==> src/rtl/alu_nzcv_if.sv <==
// Operand/opcode bus between decoder/register file and the NZCV ALU.
// The master drives the opcode and operands, and the slave returns the registered result and flags.
interface alu_nzcv_if #(
  parameter int WIDTH = 32
);
  logic [4:0]       instruction;
  logic [WIDTH-1:0] num1;
  logic [WIDTH-1:0] num2;
  logic [WIDTH-1:0] result;
  logic [3:0]       flags;

  modport master (
    output instruction, num1, num2,
    input  result, flags
  );

  modport slave (
    input  instruction, num1, num2,
    output result, flags
  );
endinterface

==> src/rtl/alu_nzcv_core.sv <==
// Registered ALU with a single cycle of latency. It does logical and add/subtract-with-carry ops
// and keeps an NZCV flag register, with flags[0]=N, [1]=Z, [2]=C and [3]=V.
module alu_nzcv_core #(
  parameter int WIDTH = 32
) (
  input  logic         clk,
  input  logic         rst_n,
  alu_nzcv_if.slave    bus
);

  localparam logic [4:0] OP_ANDS = 5'd1;
  localparam logic [4:0] OP_ORRS = 5'd2;
  localparam logic [4:0] OP_MVNS = 5'd3;
  localparam logic [4:0] OP_EORS = 5'd4;
  localparam logic [4:0] OP_NAND = 5'd5;
  localparam logic [4:0] OP_ADCS = 5'd6;
  localparam logic [4:0] OP_ADDS = 5'd7;
  localparam logic [4:0] OP_SBCS = 5'd8;
  localparam logic [4:0] OP_SUB  = 5'd9;
  localparam logic [4:0] OP_CMP  = 5'd18;
  localparam logic [4:0] OP_NOP  = 5'd19;

  logic [WIDTH-1:0] r_result;
  logic [3:0]       r_flags;

  logic [WIDTH-1:0] w_logic_res;
  logic             w_is_logic;
  logic             w_is_arith;
  logic             w_is_sub;
  logic             w_cin;
  logic [WIDTH-1:0] w_b;
  logic [WIDTH:0]   w_sum;
  logic [WIDTH-1:0] w_sum_res;
  logic             w_cout;
  logic             w_ovf;
  logic [WIDTH-1:0] w_nxt_result;
  logic [3:0]       w_nxt_flags;

  assign w_is_logic = (bus.instruction >= OP_ANDS) && (bus.instruction <= OP_NAND);
  assign w_is_arith = ((bus.instruction >= OP_ADCS) && (bus.instruction <= OP_SUB)) ||
                      (bus.instruction == OP_CMP);
  assign w_is_sub   = (bus.instruction == OP_SBCS) || (bus.instruction == OP_SUB) ||
                      (bus.instruction == OP_CMP);

  // Subtraction is A + ~B + cin, so C=1 means no borrow.
  assign w_b   = w_is_sub ? ~bus.num2 : bus.num2;
  assign w_cin = ((bus.instruction == OP_ADCS) || (bus.instruction == OP_SBCS)) ? r_flags[2] :
                 ((bus.instruction == OP_SUB)  || (bus.instruction == OP_CMP));

  assign w_sum     = {1'b0, bus.num1} + {1'b0, w_b} + {{WIDTH{1'b0}}, w_cin};
  assign w_sum_res = w_sum[WIDTH-1:0];
  assign w_cout    = w_sum[WIDTH];
  assign w_ovf     = (bus.num1[WIDTH-1] == w_b[WIDTH-1]) &&
                     (w_sum_res[WIDTH-1] != bus.num1[WIDTH-1]);

  always_comb begin
    // NOTE: every signal driven here gets a default first so no latch is inferred.
    w_logic_res = '0;
    case (bus.instruction)
      OP_ANDS: w_logic_res = bus.num1 & bus.num2;
      OP_ORRS: w_logic_res = bus.num1 | bus.num2;
      OP_MVNS: w_logic_res = ~bus.num1;
      OP_EORS: w_logic_res = bus.num1 ^ bus.num2;
      OP_NAND: w_logic_res = ~(bus.num1 & bus.num2);
      default: w_logic_res = '0;
    endcase
  end

  always_comb begin
    w_nxt_result = r_result;
    w_nxt_flags  = r_flags;
    if (w_is_logic) begin
      w_nxt_result = w_logic_res;
      w_nxt_flags  = {r_flags[3], 1'b0, ~|w_logic_res, w_logic_res[WIDTH-1]};
    end else if (w_is_arith) begin
      if (bus.instruction != OP_CMP) w_nxt_result = w_sum_res;
      w_nxt_flags = {w_ovf, w_cout, ~|w_sum_res, w_sum_res[WIDTH-1]};
    end else if (bus.instruction != OP_NOP) begin
      // Undefined opcodes clear the result but leave the flags intact.
      w_nxt_result = '0;
    end
  end

  // NOTE: sequential state uses non-blocking assignments only.
  always_ff @(posedge clk or negedge rst_n) begin
    if (!rst_n) begin
      r_result <= '0;
      r_flags  <= 4'b0000;
    end else begin
      r_result <= w_nxt_result;
      r_flags  <= w_nxt_flags;
    end
  end

  assign bus.result = r_result;
  assign bus.flags  = r_flags;

endmodule

==> src/flat_wrapper.sv <==
// flat-port wrapper written by rule: the top's interface ports become plain ports
module alu_nzcv_core_flat 
#(
  parameter int WIDTH = 32
)
  (clk, rst_n, bus_instruction, bus_num1, bus_num2, bus_result, bus_flags);
  alu_nzcv_if #(.WIDTH(WIDTH)) bus_i ();
  input  logic clk;
  input  logic rst_n;
  input wire logic [$bits(bus_i.instruction)-1:0] bus_instruction;
  input wire logic [$bits(bus_i.num1)-1:0] bus_num1;
  input wire logic [$bits(bus_i.num2)-1:0] bus_num2;
  output wire logic [$bits(bus_i.result)-1:0] bus_result;
  output wire logic [$bits(bus_i.flags)-1:0] bus_flags;
  assign bus_i.instruction = bus_instruction;
  assign bus_i.num1 = bus_num1;
  assign bus_i.num2 = bus_num2;
  assign bus_result = bus_i.result;
  assign bus_flags = bus_i.flags;
  alu_nzcv_core #(.WIDTH(WIDTH)) u_core (.clk(clk), .rst_n(rst_n), .bus(bus_i));
endmodule
==> config.mk <==
export PLATFORM = ihp-sg13g2
export DESIGN_NAME = alu_nzcv_core_flat
export DESIGN_NICKNAME = d
export VERILOG_FILES = /design/src/rtl/alu_nzcv_if.sv /design/src/rtl/alu_nzcv_core.sv /design/src/flat_wrapper.sv
export SDC_FILE = /design/constraint.sdc
export NUM_CORES = 1
export LEC_CHECK = 0
export BUFFER_PORTS_ARGS = -buffer_cell sg13g2_buf_2
export CAP_MARGIN = 30
export CORE_MARGIN = 22
export CORE_UTILIZATION = 56
export CTS_CLUSTER_SIZE = 8
export DETAILED_ROUTE_END_ITERATION = 6
export GPL_ROUTABILITY_DRIVEN = 1
export PLACE_DENSITY = 0.8
export SYNTH_ARGS = -nofsm -noshare
export SYNTH_HDL_FRONTEND = slang
export SYNTH_SLANG_ARGS = --single-unit
==> constraint.sdc <==
create_clock -name clk -period 3 [get_ports clk]
set_input_delay 0.15 -clock clk [delete_from_list [all_inputs] [get_ports clk]]
set_output_delay 0.15 -clock clk [all_outputs]
set_load 0.03 [all_outputs]
# Word-level counts from Yosys, hierarchy flattened
# Cells that the tools add are included.
[word_totals] reg_bits=36 inputBits=71 elab_cells=55 out_inout_bits=36
[op_classes] n_addsub=2 n_mux=9 n_lt_le_gt_ge=4 n_reduce_logical=16 eq_ne=14 bitwise_logic=7
[ops] op="$mux W32" count=5
[ops] op="$pmux W32 S5" count=1
[ops] op="$not A32 Y32" count=3
[ops] op="$reduce_or A32 Y1" count=2
[ops] op="$add A32 B32 Y33" count=1
[ops] op="$add A33 B1 Y33" count=1
[ops] op="$and A32 B32 Y32" count=1
[ops] op="$or A32 B32 Y32" count=1
[ops] op="$xor A32 B32 Y32" count=1
[ops] op="$eq A5 B3 Y1 const B" count=3
[ops] op="$eq A5 B2 Y1 const B" count=2
[ops] op="$eq A5 B4 Y1 const B" count=2
[ops] op="$ne A5 B5 Y1 const B" count=2
[ops] op="$mux W3" count=2
[ops] op="$eq A5 B1 Y1 const B" count=1
[ops] op="$eq A5 B5 Y1 const B" count=1
[ops] op="$ge A5 B1 Y1 const B" count=1
[ops] op="$ge A5 B3 Y1 const B" count=1
[ops] op="$le A5 B3 Y1 const B" count=1
[ops] op="$le A5 B4 Y1 const B" count=1
[ops] op="$logic_or A1 B1 Y1" count=5
[ops] op="$reduce_and A2 Y1" count=2
[ops] op="$logic_and A1 B1 Y1" count=3
[ops] op="$ne A3 B2 Y1 const B" count=1
[ops] op="7 further kinds" count=8

# Depth between registers and ports, before layout
# Gate-level depths: netlist of run 1.
[logic_depth] ltp_word=10 depth_mapped=24 depth_no_buf=18

# Least setup slack after synthesis of run 1
# OpenSTA, ideal clock, no wires.
[synth_path] kind="input-to-reg" start="input port bus_instruction[4]" end="register u_core.r_flags[1], in the netlist u_core.bus.flags[1]" path_buffers=6 slack_ps=154 t_required_ps=2878 setup_ps=122 stages=24 arrival_time_ps=2724 path_cell_list="buf_4 -> nor2b_2 -> a22oi_1 -> buf_4 -> buf_16 -> o21ai_1 -> nand3_1 -> a221oi_1 -> buf_4 -> a221oi_1 -> buf_4 -> and4_1 -> nor4_2 -> a221oi_1 -> a22oi_1 -> nand3b_1 -> buf_4 -> a221oi_1 -> a221oi_1 -> xnor2_1 -> nand3_1 -> nor2_1 -> nand4_1 -> nand3_1"
[synth_via] elab_chain_cells=10 elab_cells_between_ends=32 cone_classes="add/sub (2); order compare (4); eq/ne (9); mux (5); reduce/logical (12)"
[synth_rtl] element="start, declared" line_no="flat_wrapper.sv:10" rtl="input wire logic [$bits(bus_i.instruction)-1:0] bus_instruction;"
[synth_rtl] element="$eq A5 B4 Y1 (on tied branches)" line_no="alu_nzcv_core.sv:42, alu_nzcv_core.sv:47, alu_nzcv_core.sv:48"
[synth_rtl] element="$logic_or A1 B1 Y1 (2 in a row)" line_no="alu_nzcv_core.sv:42" rtl="assign w_is_sub = (bus.instruction == OP_SBCS) || (bus.instruction == OP_SUB) ||"
[synth_rtl] element="$mux W32" line_no="alu_nzcv_core.sv:46" rtl="assign w_b = w_is_sub ? ~bus.num2 : bus.num2;"
[synth_rtl] element="$add A32 B32 Y33" line_no="alu_nzcv_core.sv:50" rtl="assign w_sum = {1'b0, bus.num1} + {1'b0, w_b} + {{WIDTH{1'b0}}, w_cin};"
[synth_rtl] element="$add A33 B1 Y33" line_no="alu_nzcv_core.sv:50"
[synth_rtl] element="$reduce_or A32 Y1" line_no="alu_nzcv_core.sv:77" rtl="w_nxt_flags = {w_ovf, w_cout, ~|w_sum_res, w_sum_res[WIDTH-1]};"
[synth_rtl] element="$logic_not A1 Y1" line_no="alu_nzcv_core.sv:77"
[synth_rtl] element="$mux W3" line_no="alu_nzcv_core.sv:75" rtl="end else if (w_is_arith) begin"
[synth_rtl] element="$mux W3" line_no="alu_nzcv_core.sv:72" rtl="if (w_is_logic) begin"
[synth_rtl] element="end signal, assigned" line_no="alu_nzcv_core.sv:91" rtl="r_flags <= w_nxt_flags;"
[synth_rtl] element="end, declared" line_no="alu_nzcv_core.sv:24" rtl="logic [3:0] r_flags;"
# Parallel ways exist; a longest one is shown, timed or not. The select of a mux whose other input is x is not followed.
# A chain may end at the register's enable or synchronous reset.

# Worst setup path after layout of run 1
[layout_path] start="register u_core.r_flags[2], in the netlist u_core.bus.flags[2]" end="register u_core.r_flags[1], in the netlist u_core.bus.flags[1]"
[layout_via] elab_chain_cells=6
[layout_rtl] element="$mux W1" line_no="alu_nzcv_core.sv:47" rtl="assign w_cin = ((bus.instruction == OP_ADCS) || (bus.instruction == OP_SBCS)) ? r_flags[2] :"
[layout_rtl] element="$add A33 B1 Y33" line_no="alu_nzcv_core.sv:50"
[layout_rtl] element="$reduce_or A32 Y1" line_no="alu_nzcv_core.sv:77"
[layout_rtl] element="$logic_not A1 Y1" line_no="alu_nzcv_core.sv:77"
[layout_rtl] element="$mux W3" line_no="alu_nzcv_core.sv:75"
[layout_rtl] element="$mux W3" line_no="alu_nzcv_core.sv:72"
# No other way between the ends. The select of a mux whose other input is x is not followed.

==> impl_metrics.csv, run 1 <==
group,metric,value,unit
cells_and_area,nets,1554,
clock_network,cts_tree,"built",
floorplan,io_pins,107,
sta,drv_fanout,0,
sta,setup_slack,-0.1737,ns
synth,synth_area_per_cell,11.11,um^2
sta,hold_viol,0,
power,powerDensity,138.2,nW/um^2
job,maxCapViolCount,0,
sta,period_needed,3.174,ns
power,total_power,2198,uW
cells_and_area,area_delta_synth_final,20.40,%
route,wl,36640,um
clock_network,clk_pin_slew,0.03,ns
global_routing,grt_pass1_wl,56620,um
synth,synth_cells,1189,
synth,syn-cell-area,13210,um^2
floorplan,die_w,197.6,um
power,peakVddDrop,2.429,mV
sta,drv_slew,0,
power,leakagePower,0.5362,uW
min_path,min_path_type,"input port to async pin",
sta,clock.fmax,0.3151,GHz
floorplan,die-area,39040,um^2
synth,synth-warning-count,1,
sta,fin_crit_sh,1.058,
floorplan,initial_utilization,0.5706,
synth,synth_largest_area_cell,"dfrbpq_1",
cells_and_area,final_cell_area,15910,um^2
clock_network,htreeDepth,3,
setup_path,critical_path.top_delay_family,"simple AND/OR/NAND/NOR gates",
clock_network,root_buffer,"buf_8",
cells_and_area,final_common_cell,"buf_1",
global_routing,grt_max_degree,9,
floorplan,row_count,40,
route,drt_iter0_markers,720,
setup_path,cp_slowest_cell,"a221oi_1",
cells_and_area,drive_gt1_frac,0.1320,
cells_and_area,final_cell_mix,"278 x buf_1, 141 x o21ai_1, 130 x buf_2",
route,num_vias,9711,
global_routing,grt.overflow.total,0,
placement,dp_slack,-0.3344,ns
sta,slew_headroom,0.8633,
sta,rsz0062_at_grt,"yes",
global_routing,antenna_found_initial,0,
setup_path,critPathMaxStageDelay,0.25,ns
cells_and_area,diodes,0,
placement,hpwl,29830,um
placement,place_area,15210,um^2
synth,synth.yosys.seq_area_share,0.1335,
setup_path,critical_path_class,"register to register",
floorplan,well_tap_count,0,
floorplan,die_y,197.6,um
sta,holdWs,0.2096,ns
clock_network,cts_num_sinks,36,
global_routing,grt_usage,0.1205,
floorplan,core_area,23150,um^2
run_status,status,"finished with violations",
clock_network,numCtsBuffers,9,
setup_path,worstPathArrival,3.22,ns
clock_network,clk_latency,0.17,ns
placement,gp_congestion,0.5670,
synth,synth_top_area_frac,0.1335,
setup_path,setup.worst_path.start_class,"register",
route,antenna_left,0,
route,drc,0,
synth,ys_seq_elements,36,
route,drt-wirelength-per-cell,24.67,um
clock_network,clockBufferDepth,2,
sta,setup_violations,8,
synth,synthTopCellsByArea,"dfrbpq_1 13%, o21ai_1 9.7%, xnor2_1 9.7%",
setup_path,end_kind,"register",
setup_path,crit_required,3.05,ns
sta,tightest_slew,0.3429,ns
run_status,violations,"negative setup slack",
synth,synth_cell_type_count,36,
cells_and_area,utilization,0.6870,
setup_path,critPathBufInv,6,
synth,synth_nets,1260,
setup_path,crit_chain,"or2_1, and3_2, nor4_2, nor2b_2, a221oi_1, buf_2, a221oi_1, buf_1, buf_2, a21oi_2, nor4_2, buf_2, buf_1, o21ai_1, buf_1, and2_1, a21oi_1, xnor2_1, and4_1, and4_1, nand3_1, nor2_1, nand4_1, nand3_1",
route,firstDrtPassIters,5,
setup_path,worstPathMaxFanout,3,
global_routing,grt_pass1_vias,8995,
sta,finClkSkew,0.002234,ns
route,vias_per_cell,6.539,
placement,port_buffers,106,
per-layer routing:
| layer | vias up | global-route usage | wire length [um] |
|---|---|---|---|
| Metal1 | 4768 | - | - |
| Metal2 | 4359 | 0.2924 | 16750 |
| Metal3 | 580 | 0.1958 | 16760 |
| Metal4 | 4 | 0.004813 | 3111 |
| Metal5 | - | 0 | 11 |
where the power goes:
| group | switching [uW] | total (uW) | internal, uW |
|---|---|---|---|
| Sequential | 20.8 | 747 | 726 |
| Combinational | 643 | 1100 | 460 |
| Clock | 124 | 348 | 224 |
| Total | 787 | 2200 | 1410 |
Yosys cell counts:
library cell	count
nor3_1	25
a21oi_1	137
and4_1	7
or3_1	14
buf_2	16
nand4_1	35
buf_4	8
xnor2_1	88
inv_4	1
buf_1	110
buf_16	1
and2_1	30
mux2_1	39
a221oi_1	26
nor4_1	7
nand2_1	94
nor2_2	2
nand3_1	40
nor4_2	4
buf_8	2
a22oi_1	45
a21o_1	33
nand2b_1	48
inv_1	45
and3_1	10
xor2_1	9
a21oi_2	2
or4_1	7
o21ai_1	141
nor2b_1	17
nor2_1	86
nor2b_2	2
nor3_2	3
nand3b_1	2
dfrbpq_1	36
or2_1	17
timing repair:
item,in CTS,in global routing
setup buffers,16,19
pin swaps,28,32
hold buffers,0,0
gates resized for setup,15,28
endpoints found under the hold margin,0,0
endpoints found under the setup margin,8,13
per-stage QoR:
stage                      TNS [ns]  cells
after detailed placement     -2.130   1444
after global routing         -2.817   1485
final                       -0.6869   1485
after global placement       -1.175   1444
after floorplan                   0   1189
after CTS                 -0.008698   1471
flip-flops by register name, summed over array words and instances (netlist names):
| signal | count |
|---|---|
| u_core.bus.result | 32 |
| u_core.bus.flags | 4 |
final timing paths:
check | start | end | slack [ns] | cells after the start
min | rst_n | u_core.bus.result[5]$_DFFE_PN0P_ | 0.21 | 1
min reg2reg | u_core.bus.flags[3]$_DFFE_PN0P_ | u_core.bus.flags[3]$_DFFE_PN0P_ | 0.30 | 2
min in group clk | bus_num1[31] | u_core.bus.flags[2]$_DFFE_PN0P_ | 0.28 | 4
max reg2reg | u_core.bus.flags[2]$_DFFE_PN0P_ | u_core.bus.flags[1]$_DFFE_PN0P_ | -0.17 | 24
max | u_core.bus.flags[2]$_DFFE_PN0P_ | u_core.bus.flags[1]$_DFFE_PN0P_ | -0.17 | 24
max in group asynchronous | rst_n | u_core.bus.result[30]$_DFFE_PN0P_ | 2.03 | 4
logic make-up after synthesis:
logic type,after synthesis,share of synthesized area
XOR/XNOR,97,0.1066
multiplexers,39,0.05357
AO/OA/AOI/OAI,384,0.2904
flip-flops,36,0.1335
buffers and inverters,183,0.1066
AND/OR/NAND/NOR,450,0.3093
area by class of cell:
type / instances / area [um^2]
fill: 1255 / 7247
clock inverter: 4 / 21.77
inverter: 46 / 255.8
timing repair buffer: 420 / 3435
multi-input combinational: 970 / 10220
sequential: 36 / 1765
clock buffer: 9 / 212.3
Note: power is estimated with default switching activity, not from simulation.
==> run 2: changes to the inputs <==
--- a/config.mk
+++ b/config.mk
@@ -12,7 +12,7 @@
 export CTS_CLUSTER_SIZE = 8
 export DETAILED_ROUTE_END_ITERATION = 6
 export GPL_ROUTABILITY_DRIVEN = 1
-export PLACE_DENSITY = 0.8
+export PLACE_DENSITY = 0.86
 export SYNTH_ARGS = -nofsm -noshare
 export SYNTH_HDL_FRONTEND = slang
 export SYNTH_SLANG_ARGS = --single-unit
==> constraint.sdc (replaced) <==
create_clock -name clk -period 3 [get_ports clk]
set_input_delay 0.3 -clock clk [delete_from_list [all_inputs] [get_ports clk]]
set_output_delay 0.3 -clock clk [all_outputs]
set_load 0.03 [all_outputs]
==> impl_metrics.csv, run 2 (synthesis gave the netlist of run 1 again) <==
group,metric,value,unit
cells_and_area,area_delta_synth_final,24.20,%
sta,drv_fanout,0,
setup_path,critPathBufInv,8,
global_routing,grt_pass1_wl,57540,um
clock_network,cts_num_sinks,36,
sta,holdWs,0.3000,ns
power,switchingPower,807.2,uW
sta,fin_tns_setup,-2.341,ns
placement,port_buffers,106,
run_status,status,"finished with violations",
cells_and_area,multi_input_area,10200,um^2
sta,setup_slack,-0.3219,ns
clock_network,clk_latency,0.17,ns
floorplan,well_tap_count,0,
cells_and_area,seq_area,1764,um^2
route,drt-wirelength-per-cell,24.53,um
route,antenna_left,0,
sta,period_needed,3.322,ns
setup_path,end_kind,"register",
clock_network,cts_hold_buf,0,
setup_path,cp_slowest_cell,"nand4_1",
sta,fin_crit_sh,1.107,
clock_network,clockBufferDepth,2,
setup_path,crit_required,3.05,ns
clock_network,numCtsBuffers,9,
power,p_comb_frac,0.509,
setup_path,worstPathArrival,3.37,ns
power,total_power,2235,uW
setup_path,worstPathMaxFanout,6,
floorplan,die-area,39040,um^2
clock_network,root_buffer,"buf_8",
clock_network,htreeDepth,3,
placement,hpwl,30300,um
cells_and_area,fillers,1135,
route,num_vias,10150,
power,pwr-share-seq,0.334,
job,maxCapViolCount,0,
min_path,min_path_cells,2,
run_status,violations,"negative setup slack",
setup_path,reg2regPathDepth,24,
cells_and_area,final_cell_mix,"322 x buf_1, 141 x o21ai_1, 129 x buf_2",
sta,slew_headroom,0.8294,
setup_path,crit_cells,26,
power,powerDensity,136.2,nW/um^2
cells_and_area,drive_gt1_frac,0.1278,
route,drt_iter0_markers,987,
sta,setup_violations,12,
global_routing,antenna_found_initial,0,
cells_and_area,utilization,0.7087,
floorplan,row_count,40,
power,leakagePower,0.5305,uW
cells_and_area,final_common_cell,"buf_1",
clock_network,clk_pin_slew,0.03,ns
power,p_clk_frac,0.158,
setup_path,critical_path_class,"input port to register",
global_routing,grt.overflow.total,0,
setup_path,setup.worst_path.start_class,"input port",
min_path,min_path_type,"register to register",
sta,drv_slew,0,
floorplan,io_pins,107,
setup_path,critical_path.top_delay_family,"simple AND/OR/NAND/NOR gates",
sta,finClkSkew,0.003646,ns
sta,hold_viol,0,
sta,tightest_slew,0.4277,ns
setup_path,critPathMaxStageDelay,0.20,ns
route,vias_per_cell,6.613,
global_routing,grt_pass1_vias,8925,
sta,rsz0062_at_grt,"yes",
cells_and_area,largest_register_ffs,32,
power,p_sw_frac,0.3611,
cells_and_area,nets,1603,
global_routing,grt_usage,0.1222,
route,wl,37620,um
floorplan,core_area,23150,um^2
floorplan,die_w,197.6,um
route,firstDrtPassIters,5,
power,peakVddDrop,2.405,mV
sta,clock.fmax,0.3010,GHz
clock_network,cts_tree,"built",
floorplan,initial_utilization,0.5706,
global_routing,grt_max_degree,9,
floorplan,die_y,197.6,um
power,p_int,1428,uW
cells_and_area,diodes,0,
route,drc,0,
placement,gp_congestion,0.5653,
-- run 2: cell count changes in the layout (fill, tap and decap cells not counted), sizes merged --
| cell | before | now |
|---|---|---|
| buf | 429 | 478 |
-- run 2: through the flow --
| step | area [um^2] | setup WS, ns | cells |
|---|---|---|---|
| 6_report | 16410 | -0.3219 | 1534 |
| 5_1_grt | 16410 | -0.4507 | 1534 |
| 4_1_cts | 16120 | -0.1185 | 1513 |
| 3_5_place_dp | 15590 | -0.4726 | 1483 |
| 3_3_place_gp | 15590 | -0.3096 | 1483 |
| 2_1_floorplan | 13210 | 0.004048 | 1189 |
-- run 2: power groups by stage --
stage          Sequential [uW]  Combinational (uW)  Clock, uW
2_1_floorplan              800                 632          0
3_3_place_gp               750                1010          0
3_5_place_dp               751                1050          0
4_1_cts                    747                1070        350
5_1_grt                    752                1220        374
6_report                   746                1140        352
-- run 2: cell type report --
type | count | area share
multi-input combinational | 970 | 0.6218
timing repair buffer | 469 | 0.2408
sequential | 36 | 0.1075
inverter | 46 | 0.01559
clock buffer | 9 | 0.01294
clock inverter | 4 | 0.001327
-- run 2: worst paths after layout --
kind	start	end	slack, ns
min reg2reg	u_core.bus.flags[3]$_DFFE_PN0P_	u_core.bus.flags[3]$_DFFE_PN0P_	0.30
max in group asynchronous	rst_n	u_core.bus.result[17]$_DFFE_PN0P_	2.16
max	bus_instruction[3]	u_core.bus.flags[1]$_DFFE_PN0P_	-0.32
min in group asynchronous	rst_n	u_core.bus.result[3]$_DFFE_PN0P_	0.55
max reg2reg	u_core.bus.flags[2]$_DFFE_PN0P_	u_core.bus.flags[1]$_DFFE_PN0P_	-0.20
min	u_core.bus.flags[3]$_DFFE_PN0P_	u_core.bus.flags[3]$_DFFE_PN0P_	0.30
-- run 2: tightest hold or removal path: cells and delay by family, from the launching register on --
family / cells / cell delay [ns]
AND/OR/NAND/NOR: 1 / 0.04
flip-flops: 1 / 0.18
AO/OA/AOI/OAI: 1 / 0.04
-- run 2: what timing repair did --
action | in CTS | in global routing
endpoints found under the hold margin | 0 | 0
pin swaps | 45 | 59
gates cloned | 0 | 0
resized for setup | 21 | 21
setup buffers | 17 | 27
setup endpoints to repair | 11 | 13
-- run 2: metal layers --
layer	track usage	wire length [um]
Metal2	0.3137	17350
Metal5	0	155
Metal3	0.1865	16500
Metal4	0.003094	3625
==> run 3: changes to the inputs <==
--- a/config.mk
+++ b/config.mk
@@ -12,7 +12,7 @@
 export CTS_CLUSTER_SIZE = 8
 export DETAILED_ROUTE_END_ITERATION = 6
 export GPL_ROUTABILITY_DRIVEN = 1
-export PLACE_DENSITY = 0.86
+export PLACE_DENSITY = 0.89
 export SYNTH_ARGS = -nofsm -noshare
 export SYNTH_HDL_FRONTEND = slang
 export SYNTH_SLANG_ARGS = --single-unit
==> impl_metrics.csv, run 3 (synthesis gave the netlist of run 1 again) <==
group,metric,value,unit
global_routing,grt.overflow.total,0,
clock_network,clockBufferDepth,2,
setup_path,cp_slowest_cell,"or4_1",
setup_path,worstPathMaxFanout,6,
cells_and_area,area_delta_synth_final,24.72,%
setup_path,worstPathArrival,3.39,ns
clock_network,clk_latency,0.17,ns
cells_and_area,largest_register_ffs,32,
job,maxCapViolCount,0,
setup_path,reg2regPathDepth,25,
floorplan,well_tap_count,0,
setup_path,r2r_setup_slack,-0.34,ns
cells_and_area,drive_gt1_frac,0.1370,
placement,hpwl,31060,um
cells_and_area,final_cell_mix,"327 x buf_1, 141 x o21ai_1, 136 x buf_2",
route,vias_per_cell,6.831,
route,antenna_left,0,
cells_and_area,diodes,0,
power,leakagePower,0.5344,uW
sta,setup_slack,-0.3476,ns
global_routing,grt_max_degree,9,
sta,clock.fmax,0.2987,GHz
floorplan,initial_utilization,0.5706,
run_status,violations,"negative setup slack",
floorplan,die_w,197.6,um
route,drt_iter0_markers,1212,
clock_network,cts_hold_buf,0,
floorplan,io_pins,107,
cells_and_area,fillers,1090,
placement,port_buffers,106,
sta,period_needed,3.348,ns
floorplan,row_count,40,
sta,setup_violations,12,
sta,drv_slew,0,
floorplan,core_area,23150,um^2
cells_and_area,seq_area,1765,um^2
route,drt-wirelength-per-cell,26.10,um
sta,drv_fanout,0,
floorplan,die-area,39040,um^2
sta,fin_crit_sh,1.116,
cells_and_area,nets,1616,
setup_path,r2r_start,"u_core.bus.flags[2]$_DFFE_PN0P_",
clock_network,cts_num_sinks,36,
sta,rsz0062_at_grt,"yes",
global_routing,antenna_found_initial,0,
route,drc,0,
route,firstDrtPassIters,5,
placement,gp_congestion,0.5685,
run_status,status,"finished with violations",
sta,holdWs,0.2867,ns
setup_path,critPathMaxStageDelay,0.24,ns
global_routing,grt_usage,0.1308,
clock_network,numCtsBuffers,9,
setup_path,crit_required,3.05,ns
min_path,hold_end,"u_core.bus.flags[3]$_DFFE_PN0P_",
floorplan,die_y,197.6,um
power,powerDensity,136.7,nW/um^2
route,num_vias,10570,
clock_network,root_buffer,"buf_8",
min_path,hold_start,"u_core.bus.flags[3]$_DFFE_PN0P_",
setup_path,setup.worst_path.start_class,"input port",
clock_network,cts_tree,"built",
sta,tightest_slew,0.3523,ns
route,wl,40380,um
min_path,min_path_cells,2,
clock_network,htreeDepth,3,
global_routing,grt_pass1_vias,9221,
setup_path,critical_path_class,"input port to register",
power,peakVddDrop,1.663,mV
sta,finClkSkew,0.002769,ns
cells_and_area,final_common_cell,"buf_1",
setup_path,rr_endpoint,"u_core.bus.flags[2]$_DFFE_PN0P_",
clock_network,clk_pin_slew,0.03,ns
cells_and_area,utilization,0.7117,
setup_path,end_kind,"register",
sta,hold_viol,0,
global_routing,grt_pass1_wl,60710,um
sta,slew_headroom,0.8595,
sta,fin_tns_setup,-2.791,ns
min_path,min_path_type,"register to register",
cells_and_area,multi_input_area,10230,um^2
## run 3: cell count changes in the layout (fill, tap and decap cells not counted), sizes merged
cell / delta
buf: +13
## run 3: repair_timing
item | in CTS | in global routing
pin swaps | 29 | 60
endpoints found under the setup margin | 10 | 14
resized for setup | 23 | 34
setup buffers | 40 | 19
## run 3: worst max path at each step
stage                            start                                 to  slack (ns)  cells after the start
floorplan           bus_instruction[4]    u_core.bus.flags[1]$_DFFE_PN0P_       0.004                     24
global placement    bus_instruction[1]    u_core.bus.flags[1]$_DFFE_PN0P_       -0.29                     24
detailed placement  bus_instruction[1]    u_core.bus.flags[1]$_DFFE_PN0P_       -0.44                     22
CTS                 bus_instruction[3]    u_core.bus.flags[0]$_DFFE_PN0P_       -0.14                     24
global route        bus_instruction[3]  u_core.bus.result[30]$_DFFE_PN0P_       -0.54                     25
finish              bus_instruction[3]    u_core.bus.flags[2]$_DFFE_PN0P_       -0.35                     27
## run 3: metrics by stage
stage | instance area, um^2 | worst slack (ns) | total power (uW) | instances
after floorplan | 13210 | 0.004048 | 1432 | 1189
after global placement | 15490 | -0.2916 | 1753 | 1480
after detailed placement | 15490 | -0.4364 | 1791 | 1480
after CTS | 16190 | -0.1393 | 2175 | 1531
after global routing | 16480 | -0.5370 | 2365 | 1547
final | 16480 | -0.3476 | 2252 | 1547
## run 3: area by class of cell
cell class | instances | share of cell area
multi-input combinational | 970 | 0.6206
timing repair buffer | 482 | 0.2425
sequential | 36 | 0.1071
inverter | 46 | 0.01553
clock buffer | 9 | 0.01288
clock inverter | 4 | 0.001321
## run 3: report_power, final
group | internal, uW | switching [uW] | total (uW)
registers | 726 | 23.0 | 749
logic | 481 | 672 | 1150
clock network | 224 | 126 | 350
total | 1430 | 821 | 2250
## run 3: critical path, delay by kind of cell
| kind | cells | cell delay, ns |
|---|---|---|
| AOI/OAI and AO/OA | 8 | 0.97 |
| buffers and inverters | 9 | 0.96 |
| and+or+nand+nor | 10 | 1.15 |
## run 3: per-layer routing
metal	track usage	wire length (um)
Metal5	0	155
Metal4	0.01616	5989
Metal3	0.1885	16550
Metal2	0.3375	17680
